--- src/rtl/multiple_sequence_generator_if.sv ---
// Handshake and control bundle for the multiple sequence generator.
// master: the generator side; slave: the requester/consumer side.
interface multiple_sequence_generator_if #(
  parameter int unsigned NUM_W = 5
);
  logic             start;
  logic [2:0]       sel;
  logic [NUM_W-1:0] number;
  logic             valid;
  logic             ready;
  logic             last;
  logic             busy;
  logic             done;
  logic [NUM_W-1:0] count;

  modport master (
    input  start, sel, ready,
    output number, valid, last, busy, done, count
  );

  modport slave (
    output start, sel, ready,
    input  number, valid, last, busy, done, count
  );
endinterface

--- src/rtl/multiple_sequence_generator.sv ---
// Multiple sequence generator: emits every multiple of (sel+2) that fits in
// NUM_W bits, in ascending order, one value per valid/ready handshake.
// Reports the handshake count of the run and pulses done when it completes.
module multiple_sequence_generator #(
  parameter int unsigned NUM_W         = 5,
  parameter bit          START_AT_ZERO = 1'b1
) (
  input  logic                          clk,
  input  logic                          rst_n,
  multiple_sequence_generator_if.master bus
);

  // Arithmetic width: one bit above the larger of the number width and the
  // 4-bit divisor, so number + divisor can never wrap silently.
  localparam int unsigned AW = ((NUM_W > 4) ? NUM_W : 4) + 1;
  localparam logic [AW-1:0] MAXV = {{(AW-NUM_W){1'b0}}, {NUM_W{1'b1}}};

  typedef enum logic [1:0] {
    IDLE,
    EMIT,
    DONE
  } state_t;

  state_t           state_q, state_d;
  logic [NUM_W-1:0] number_q, number_d;
  logic [NUM_W-1:0] count_q, count_d;
  logic [3:0]       divisor_q, divisor_d;
  logic             valid_q, valid_d;
  logic             last_q, last_d;
  logic             busy_q, busy_d;
  logic             done_q, done_d;

  logic [3:0]    sel_div;
  logic [AW-1:0] sel_div_ext;
  logic [AW-1:0] div_ext;
  logic [AW-1:0] first;
  logic [AW-1:0] first_sum;
  logic [AW-1:0] sum;
  logic [AW-1:0] sum_next;

  assign sel_div     = {1'b0, bus.sel} + 4'd2;
  assign sel_div_ext = {{(AW-4){1'b0}}, sel_div};
  assign div_ext     = {{(AW-4){1'b0}}, divisor_q};
  assign first       = START_AT_ZERO ? '0 : sel_div_ext;
  assign first_sum   = first + sel_div_ext;
  assign sum         = {{(AW-NUM_W){1'b0}}, number_q} + div_ext;
  // Only consumed while last_q=0, i.e. sum <= MAXV, so this cannot overflow AW.
  assign sum_next    = sum + div_ext;

  // Next-state and next-output logic; every register defaults to holding.
  always_comb begin
    state_d   = state_q;
    number_d  = number_q;
    count_d   = count_q;
    divisor_d = divisor_q;
    valid_d   = valid_q;
    last_d    = last_q;
    done_d    = 1'b0;

    case (state_q)
      IDLE: begin
        if (bus.start) begin
          divisor_d = sel_div;
          count_d   = '0;
          if (!START_AT_ZERO && (first > MAXV)) begin
            number_d = '0;
            valid_d  = 1'b0;
            last_d   = 1'b0;
            done_d   = 1'b1;
            state_d  = DONE;
          end else begin
            number_d = first[NUM_W-1:0];
            valid_d  = 1'b1;
            last_d   = (first_sum > MAXV);
            state_d  = EMIT;
          end
        end
      end
      EMIT: begin
        if (valid_q && bus.ready) begin
          count_d = count_q + 1'b1;
          if (last_q) begin
            valid_d = 1'b0;
            last_d  = 1'b0;
            done_d  = 1'b1;
            state_d = DONE;
          end else begin
            number_d = sum[NUM_W-1:0];
            last_d   = (sum_next > MAXV);
          end
        end
      end
      DONE: begin
        state_d = IDLE;
      end
      default: begin
        state_d = IDLE;
        valid_d = 1'b0;
        last_d  = 1'b0;
      end
    endcase

    busy_d = (state_d != IDLE);
  end

  // State and output registers with asynchronous active-low reset.
  always_ff @(posedge clk or negedge rst_n) begin
    if (!rst_n) begin
      state_q   <= IDLE;
      number_q  <= '0;
      count_q   <= '0;
      divisor_q <= 4'd2;
      valid_q   <= 1'b0;
      last_q    <= 1'b0;
      busy_q    <= 1'b0;
      done_q    <= 1'b0;
    end else begin
      state_q   <= state_d;
      number_q  <= number_d;
      count_q   <= count_d;
      divisor_q <= divisor_d;
      valid_q   <= valid_d;
      last_q    <= last_d;
      busy_q    <= busy_d;
      done_q    <= done_d;
    end
  end

  assign bus.number = number_q;
  assign bus.count  = count_q;
  assign bus.valid  = valid_q;
  assign bus.last   = last_q;
  assign bus.busy   = busy_q;
  assign bus.done   = done_q;

endmodule

--- src/flat_wrapper.sv ---
// flat-port wrapper written by rule: the top's interface ports become plain ports
module multiple_sequence_generator_flat 
#(
  parameter int unsigned NUM_W         = 5,
  parameter bit          START_AT_ZERO = 1'b1
)
  (clk, rst_n, bus_start, bus_sel, bus_ready, bus_number, bus_valid, bus_last, bus_busy, bus_done, bus_count);
  multiple_sequence_generator_if #(.NUM_W(NUM_W)) bus_i ();
  input  logic clk;
  input  logic rst_n;
  input wire logic [$bits(bus_i.start)-1:0] bus_start;
  input wire logic [$bits(bus_i.sel)-1:0] bus_sel;
  input wire logic [$bits(bus_i.ready)-1:0] bus_ready;
  output wire logic [$bits(bus_i.number)-1:0] bus_number;
  output wire logic [$bits(bus_i.valid)-1:0] bus_valid;
  output wire logic [$bits(bus_i.last)-1:0] bus_last;
  output wire logic [$bits(bus_i.busy)-1:0] bus_busy;
  output wire logic [$bits(bus_i.done)-1:0] bus_done;
  output wire logic [$bits(bus_i.count)-1:0] bus_count;
  assign bus_i.start = bus_start;
  assign bus_i.sel = bus_sel;
  assign bus_i.ready = bus_ready;
  assign bus_number = bus_i.number;
  assign bus_valid = bus_i.valid;
  assign bus_last = bus_i.last;
  assign bus_busy = bus_i.busy;
  assign bus_done = bus_i.done;
  assign bus_count = bus_i.count;
  multiple_sequence_generator #(.NUM_W(NUM_W), .START_AT_ZERO(START_AT_ZERO)) u_core (.clk(clk), .rst_n(rst_n), .bus(bus_i));
endmodule
--- config.mk ---
export PLATFORM = ihp-sg13g2
export DESIGN_NAME = multiple_sequence_generator_flat
export DESIGN_NICKNAME = d
export VERILOG_FILES = /design/src/rtl/multiple_sequence_generator_if.sv /design/src/rtl/multiple_sequence_generator.sv /design/src/flat_wrapper.sv
export SDC_FILE = /design/constraint.sdc
export NUM_CORES = 1
export LEC_CHECK = 0
export BUFFER_PORTS_ARGS = -buffer_cell sg13g2_buf_2
export CAP_MARGIN = 20
export CORE_MARGIN = 24
export CORE_UTILIZATION = 50
export DETAILED_ROUTE_END_ITERATION = 8
export GPL_ROUTABILITY_DRIVEN = 0
export HOLD_SLACK_MARGIN = 0.15
export MAX_ROUTING_LAYER = Metal4
export PLACE_DENSITY = 0.73
export SETUP_SLACK_MARGIN = 0.05
export SLEW_MARGIN = 20
export SYNTH_ARGS = -nofsm -noshare
export SYNTH_HDL_FRONTEND = slang
export SYNTH_SLANG_ARGS = --single-unit
--- constraint.sdc ---
create_clock -name clk -period 1.7 [get_ports clk]
set_clock_uncertainty 0.15 [all_clocks]
set_input_delay 0.34 -clock clk [delete_from_list [all_inputs] [get_ports clk]]
set_output_delay 0.34 -clock clk [all_outputs]
set_load 0.02 [all_outputs]
==> impl_metrics.toml, run 1 <==
[worst_setup_path]
reg2reg_slack_ps = 340
crit_slowest_cell = "and3_2"
cp-end-kind = "flop"
cpPeakStageDelay_ps = 200
r2r_end = "u_core.bus.number[3]"
critical_path_required_ps = 1640
reg2reg_from = "u_core.divisor_q[0]"
worstPathArrival_ps = 1300
worst_setup_path_start_kind = "flop"
r2r_cells = 7
critical_path_class = "flop to flop"
path_max_fanout = 8
crit_chain = "buf_1 > and3_2 > a221oi_1 > or2_1 > xnor2_1 > a21o_1 > mux2_1"

[routing]
highest_layer = "Metal4"
vias_per_cell = 6.14
drc_errors = 0
metal3_wirelength_um = 1620
ant_nets = 0
drt-metal2-wl_um = 1980
routed_wl_um = 3660
drt-initial-drc-count = 73
routedWlPerCell_um = 23.4
via_count = 958
drt_first_pass_iters = 4
metal4WireLength_um = 54

[synthesis]
synth-compound-area-share = 0.171
synth-simple-area-share = 0.219
synth_ff_type = "dfrbpq_1"
avgSynthCellArea_um2 = 16.1
seq_area_frac_synth = 0.455
synth.distinct_cells = 30
netlist_area_um2 = 2050
synth_seq_cells = 19
synth_xor_area_frac = 0.0496
synth_comb_area_leader = "simple AND/OR/NAND/NOR gates"
synth_cells = 127
synthMuxAreaShare = 0.0363
syn_nets = 134
ys_warn_count = 1

[cts]
cts_tree = "built"
clk_pin_slew_ps = 60
clock_tree.root_cell = "buf_2"
h-tree-depth = 2
clock_latency_ps = 200
cts_buffers = 5
numClockSinks = 19
cts_buffer_depth = 2

[floorplanning]
initial_core_util = 0.530
core_area_um2 = 3860
tapCellCount = 0
dieArea_um2 = 12500
io-pin-count = 21
die_h_um = 112
die_width_um = 112
fp-row-count = 16

[sta]
period_needed_ps = 1360
timing.final.crit_share = 0.802
relSlewSlack = 0.899
finalHoldViolCount = 0
setup_viol = 0
fmax_mhz = 733
rsz0062_at_grt = "false"
setup_tns_ps = 0
slew_violations = 0
drv_fanout = 0
tightestPinTransition_ps = 253
fin_ws_ps = 336

[pwr]
peakVddDrop_uv = 9350
powerDensity_nw_per_um2 = 882
leakage_nw = 110

[min_path]
hold_end = "u_core.divisor_q[3]"
min_path_type = "primary input to flop"
hold_path_depth = 3
worstHoldStart = "bus_sel[2]"

[cells_and_area]
n_antenna_cell = 0
synthToLayoutAreaGrowth_pct = 10.1
n_fill_cell = 219
layout-drive-gt1-share = 0.199
nNetsFinal = 164
seq_area_um2 = 931
multi_input_area_um2 = 974

[global_route]
grt_pass1_wl_um = 5760
antenna_found_initial = 0
grt_overflow_total = 0
grt_pass1_vias = 963
grt.total_usage = 0.0590
grt_start_max_net_pins = 9

[placement]
place_ws_ps = 349
dp_hpwl_um = 2760
port_buffers = 20

[job]
drv_cap = 0

[run_status]
outcome = "completed"
[critical path, delay by kind of cell (launching register included)]
family	cells	cell delay, ps
AND/OR/NAND/NOR	2	360
flip-flops	1	190
AO/OA/AOI/OAI	2	190
buffers and inverters	1	150
XOR/XNOR	1	110
multiplexers	1	110
[how the worst max path moves through the flow]
stage	start	endpoint	slack [ps]
6_report	u_core.divisor_q[0]	u_core.bus.number[3]	340
5_1_grt	u_core.divisor_q[0]	u_core.bus.number[3]	200
4_1_cts	u_core.divisor_q[0]	u_core.bus.number[3]	340
3_5_place_dp	bus_start	u_core.divisor_q[3]	350
3_3_place_gp	u_core.divisor_q[0]	u_core.bus.number[4]	360
2_1_floorplan	u_core.bus.number[0]	u_core.bus.number[3]	460
[stage by stage]
step                area (µm²)  hold WS (ps)  instances  power [mW]  utilization
finish                    2250           176        156        1.99        0.584
global route              2250           165        156        2.13        0.584
CTS                       2240           153        155        2.00        0.579
detailed placement        2190           164        149        1.84        0.566
global placement          2190           152        149        1.83        0.566
floorplan                 2050           180        127        1.65            -
[routing by layer]
metal / vias up / global-route usage
Metal5: - / -
Metal4: 0 / 0
Metal3: 8 / 0.0687
Metal2: 440 / 0.105
Metal1: 510 / -
[layout by cell type, fill, tap and decap left out]
cell and count:
buf_2 25, o21ai_1 21, dfrbpq_1 19, nor2_1 12
inv_1 8, a21o_1 7, nand2_1 7, buf_1 6
and2_1 5, a21oi_1 5, nand3_1 5, xor2_1 4
nor3_1 4, nand2b_1 3, mux2_1 3, or2_1 3
xnor2_1 3, nand2_2 2, nor2b_1 2, nand3b_1 2
nand4_1 2, inv_8 1, and3_2 1, a221oi_1 1
nor3_2 1, mux2_2 1, and3_1 1, a22oi_1 1
dlygate4sd3_1 1
[state kept, by name, indices dropped and copies added (netlist names)]
register / count
u_core.bus.done: 1
u_core.bus.count: 5
u_core.bus.last: 1
u_core.bus.valid: 1
u_core.bus.busy: 1
u_core.state_q: 1
u_core.divisor_q: 4
u_core.bus.number: 5
[cells in the mapped netlist, types with 2 or more instances]
cell type	instances	share of area
o21ai_1	21	0.093
dfrbpq_1	19	0.45
nor2_1	12	0.043
a21o_1	7	0.043
inv_1	7	0.019
nand2_1	7	0.025
a21oi_1	5	0.022
and2_1	5	0.022
nand3_1	5	0.022
nor3_1	4	0.018
xor2_1	4	0.028
mux2_1	3	0.027
nand2b_1	3	0.013
or2_1	3	0.013
xnor2_1	3	0.021
nand2_2	2	0.011
nand3b_1	2	0.012
nand4_1	2	0.011
nor2b_1	2	0.0089
[power by group]
group	internal [mW]	switching, mW
Clock	0.0602	0.0952
Sequential	0.874	0.145
Combinational	0.358	0.454
Total	1.29	0.694
[cells by family after synthesis]
group,count (synthesis)
buffers and inverters,12
and+or+nand+nor,50
AOI/OAI and AO/OA,35
DFF,19
xor gates and xnor gates,7
muxes,4
[cell type report]
class / count / area share
clock inverters: 1 / 0.00242
repair buffers: 27 / 0.107
flip-flops and latches: 19 / 0.413
inverters: 8 / 0.0250
multi-input cells: 96 / 0.432
clock buffers: 5 / 0.0201
[timing repair]
item                      CTS  global route
resized for setup           0             0
hold endpoints to repair    0             1
hold buffers                0             1
setup buffers               0             0
No activity file was read; power rests on OpenSTA's default activity.
==> inputs of run 2 (changes only) <==
==> constraint.sdc (replaced) <==
create_clock -name clk -period 1.3 [get_ports clk]
set_clock_uncertainty 0.15 [all_clocks]
set_input_delay 0.26 -clock clk [delete_from_list [all_inputs] [get_ports clk]]
set_output_delay 0.26 -clock clk [all_outputs]
set_load 0.02 [all_outputs]
==> run 2 against run 1 <==
Net effect: via count grew 7.0%; die area stayed put; total power grew 39%; utilization is 4.7 points higher; worst hold slack gained 9.8 ps; cell area up 8.1%; critical path type unchanged; combinational power increased by 53%.
==> impl_metrics.toml, run 2 (synthesis gave the netlist of run 1 again) <==
[run_status]
outcome = "completed"

[cells_and_area]
synthToLayoutAreaGrowth_pct = 19.0
final_cell_mix = "25 x buf_2, 21 x o21ai_1, 19 x buf_1"
n_fill_cell = 205
layout_commonest_cell = "buf_2"
n_antenna_cell = 0
layout-drive-gt1-share = 0.220
final_util = 0.631
nNetsFinal = 181

[routing]
drc_errors = 0
via_count = 1025
vias_per_cell = 5.92
drt_first_pass_iters = 4
routedWlPerCell_um = 23.2
drt-metal2-wl_um = 2250
metal3_wirelength_um = 1680
drt-initial-drc-count = 65
metal4WireLength_um = 91
highest_layer = "Metal4"
routed_wl_um = 4020
ant_nets = 0

[placement]
port_buffers = 20
place_ws_ps = 29.1
dp_hpwl_um = 2960

[worst_setup_path]
critical_path_class = "flop to flop"
critical_path_required_ps = 1230
path_max_fanout = 4
worstPathArrival_ps = 1190
cp-end-kind = "flop"
worst_setup_path_start_kind = "flop"

[sta]
period_needed_ps = 1260
fin_ws_ps = 36.6
setup_viol = 0
slew_violations = 0
hold_ws_ps = 186
timing.final.crit_share = 0.972
fmax_mhz = 791
rsz0062_at_grt = "true"
tightestPinTransition_ps = 231
relSlewSlack = 0.908
drv_fanout = 0
finalHoldViolCount = 0

[floorplanning]
die_width_um = 112
fp-row-count = 16
core_area_um2 = 3860
initial_core_util = 0.530
tapCellCount = 0
dieArea_um2 = 12500
die_h_um = 112
io-pin-count = 21

[job]
drv_cap = 0

[cts]
h-tree-depth = 2
cts_buffers = 5
cts_buffer_depth = 2
clock_latency_ps = 190
numClockSinks = 19
cts_tree = "built"
clk_pin_slew_ps = 60
clock_tree.root_cell = "buf_2"

[global_route]
grt.total_usage = 0.0658
grt_start_max_net_pins = 9
grt_overflow_total = 0
antenna_found_initial = 0
grt_pass1_wl_um = 6420
grt_pass1_vias = 1043

[pwr]
peakVddDrop_uv = 12400
power_mw = 2.77
leakage_nw = 102
powerDensity_nw_per_um2 = 1140

[min_path]
min_path_type = "flop to flop"
==> run 2: cell count changes in the layout (fill, tap and decap cells not counted) <==
cell and delta:
a21oi_1 -1, a21oi_2 +1, buf_1 +13, buf_4 +1
dfrbpq_1 -3, dfrbpq_2 +3, dlygate4sd3_1 +3, nand2b_1 -1
nand2b_2 +1, nor3_1 -1, nor3_2 +1
==> run 2: stage by stage <==
| step | cells | cell area (µm²) | setup TNS (ps) |
|---|---|---|---|
| finish | 173 | 2430 | 0 |
| global route | 173 | 2430 | -76.2 |
| CTS | 171 | 2400 | 0 |
| detailed placement | 154 | 2220 | 0 |
| global placement | 154 | 2220 | 0 |
| floorplan | 127 | 2050 | 0 |
==> run 2: final timing paths <==
kind	endpoint	start	depth (start not counted)	slack, ps
setup reg to reg	u_core.bus.number[3]	u_core.bus.number[0]	6	40
setup / recovery	u_core.bus.number[3]	u_core.bus.number[0]	6	40
hold reg to reg	u_core.bus.count[3]	u_core.bus.count[3]	2	190
hold / removal	u_core.bus.count[3]	u_core.bus.count[3]	2	190
min in group asynchronous	u_core.bus.count[2]	rst_n	2	480
max in group asynchronous	u_core.state_q[0]	rst_n	3	220
==> run 2: metal layers <==
layer   global-route usage  vias to the layer above
Metal5                   -                        -
Metal4                   0                        0
Metal3              0.0681                       22
Metal2               0.129                      459
Metal1                   -                      544
==> run 2: cell type report <==
| type | count | area (µm²) | share of cell area |
|---|---|---|---|
| inverter | 8 | 56.2 | 0.0231 |
| multi-input combinational | 96 | 992 | 0.408 |
| clock buffer | 5 | 45.4 | 0.0186 |
| timing repair buffer | 44 | 399 | 0.164 |
| clock inverter | 1 | 5.44 | 0.00224 |
| sequential | 19 | 936 | 0.385 |
==> run 2: where the power goes <==
group / switching, mW / internal (mW) / total (mW)
Combinational: 0.689 / 0.551 / 1.24
Sequential: 0.171 / 1.15 / 1.32
Clock: 0.126 / 0.0789 / 0.205
==> run 2: critical path: stages, from the launching register on <==
cell	delay, ps
dfrbpq_2	210
a21o_1	130
a221oi_1	200
or2_1	150
xnor2_1	110
a21o_1	130
mux2_1	90
==> run 2: timing repair <==
| item | CTS | global route |
|---|---|---|
| endpoints found under the setup margin | 2 | 5 |
| setup buffers | 7 | 2 |
| pin swaps | 3 | 4 |
| resized for setup | 3 | 3 |
| hold buffers | 4 | 0 |
| hold endpoints to repair | 7 | 0 |
==> inputs of run 3 (changes only) <==
--- a/config.mk
+++ b/config.mk
@@ -12,7 +12,6 @@
 export DETAILED_ROUTE_END_ITERATION = 8
 export GPL_ROUTABILITY_DRIVEN = 0
 export HOLD_SLACK_MARGIN = 0.15
-export MAX_ROUTING_LAYER = Metal4
 export PLACE_DENSITY = 0.73
 export SETUP_SLACK_MARGIN = 0.05
 export SLEW_MARGIN = 20
==> run 3 against run 2 <==
Net effect: wire length is 0.17% lower; highest routed layer unchanged; critical endpoint unchanged; global-route usage shrank 1.9 points; critical path depth is the same; largest cell class unchanged; worst setup slack better by 3.3 ps.
==> impl_metrics.toml, run 3 (synthesis gave the netlist of run 1 again) <==
[cts]
h-tree-depth = 2
cts_tree = "built"
cts_buffer_depth = 2
clock_tree.root_cell = "buf_2"
cts_buffers = 5
numClockSinks = 19
clk_pin_slew_ps = 60
clock_latency_ps = 190

[floorplanning]
dieArea_um2 = 12500
fp-row-count = 16
tapCellCount = 0
die_h_um = 112
core_area_um2 = 3860
die_width_um = 112
initial_core_util = 0.530
io-pin-count = 21

[sta]
timing.final.crit_share = 0.969
tightestPinTransition_ps = 228
period_needed_ps = 1260
fmax_mhz = 794
hold_ws_ps = 184
drv_fanout = 0
finalHoldViolCount = 0
slew_violations = 0
fin_ws_ps = 39.9
relSlewSlack = 0.909
rsz0062_at_grt = "true"
setup_viol = 0

[global_route]
grt_pass1_vias = 1037
grt_start_max_net_pins = 9
antenna_found_initial = 0
grt_overflow_total = 0
grt_pass1_wl_um = 6410
grt.total_usage = 0.0472

[placement]
dp_hpwl_um = 2960
place_ws_ps = 29.1
port_buffers = 20
dp_cells = 154

[cells_and_area]
final_cell_mix = "25 x buf_2, 21 x o21ai_1, 19 x buf_1"
fin_cells = 173
layout-drive-gt1-share = 0.220
synthToLayoutAreaGrowth_pct = 19.0
n_antenna_cell = 0
nNetsFinal = 181
layout_commonest_cell = "buf_2"

[worst_setup_path]
cpPeakStageDelay_ps = 200
worst_setup_path_start_kind = "flop"
critical_path_required_ps = 1230
crit_slowest_cell = "dfrbpq_2"
cp.depth = 6
crit_buf_inv = 0
critical_path_class = "flop to flop"
worstPathArrival_ps = 1190
cp-end-kind = "flop"
path_delay_family = "compound AO/OA/AOI/OAI gates"
path_max_fanout = 4
crit_chain = "a21o_1 > a221oi_1 > or2_1 > xnor2_1 > a21o_1 > mux2_1"
crit_path_frequent_cell = "a21o_1"
r2r_cells = 6

[pwr]
peakVddDrop_uv = 12500
leakage_nw = 102
powerDensity_nw_per_um2 = 1140

[job]
drv_cap = 0

[routing]
drc_errors = 0
ant_nets = 0
drt-initial-drc-count = 74
routed_wl_um = 4010
drt_first_pass_iters = 4
via_count = 1045
routedWlPerCell_um = 23.2
vias_per_cell = 6.04

[min_path]
min_path_type = "flop to flop"
hold_path_depth = 2

[run_status]
outcome = "completed"
==> run 3: repair_timing <==
item,CTS,global route
pin swaps,3,4
endpoints found under the setup margin,2,5
resized for setup,3,3
hold buffers,4,0
setup buffers,7,2
endpoints found under the hold margin,7,0
==> run 3: cell type report <==
cell class	instances	area [µm²]
inverters	8	56.2
fillers	205	1430
clock inverters	1	5.44
repair buffers	44	399
multi-input cells	96	992
flip-flops and latches	19	936
clock buffers	5	45.4
==> run 3: through the flow <==
step / cell area (µm²) / utilization / setup TNS [ps] / total power, mW
after floorplan: 2050 / - / 0 / 2.16
after global placement: 2220 / 0.576 / 0 / 2.41
after detailed placement: 2220 / 0.576 / 0 / 2.44
after CTS: 2400 / 0.622 / 0 / 2.73
after global routing: 2430 / 0.631 / -78.5 / 2.96
final: 2430 / 0.631 / 0 / 2.77
==> run 3: path summary, 6_finish.rpt <==
check / startpoint / to / slack [ps]
max: u_core.bus.number[0] / u_core.bus.number[3] / 40
min: u_core.bus.count[3] / u_core.bus.count[3] / 180
max reg2reg: u_core.bus.number[0] / u_core.bus.number[3] / 40
min reg2reg: u_core.bus.count[3] / u_core.bus.count[3] / 180
max in group asynchronous: rst_n / u_core.bus.done / 230
min in group asynchronous: rst_n / u_core.bus.count[2] / 480
==> run 3: routing by layer <==
layer	vias up	global-route usage	routed length (µm)
Metal2	474	0.128	2230
Metal1	544	-	-
Metal5	-	0	0
Metal4	0	0	107
Metal3	27	0.0681	1670
==> run 3: power by group <==
group / internal (mW) / total [mW] / switching (mW)
Combinational: 0.551 / 1.24 / 0.690
Clock: 0.0788 / 0.204 / 0.126
Sequential: 1.15 / 1.32 / 0.171
Total: 1.78 / 2.77 / 0.986
==> run 3: tightest hold or removal path, stage by stage, from the launching register on <==
cell and delay [ps]:
dfrbpq_1 210, o21ai_1 50, o21ai_1 40
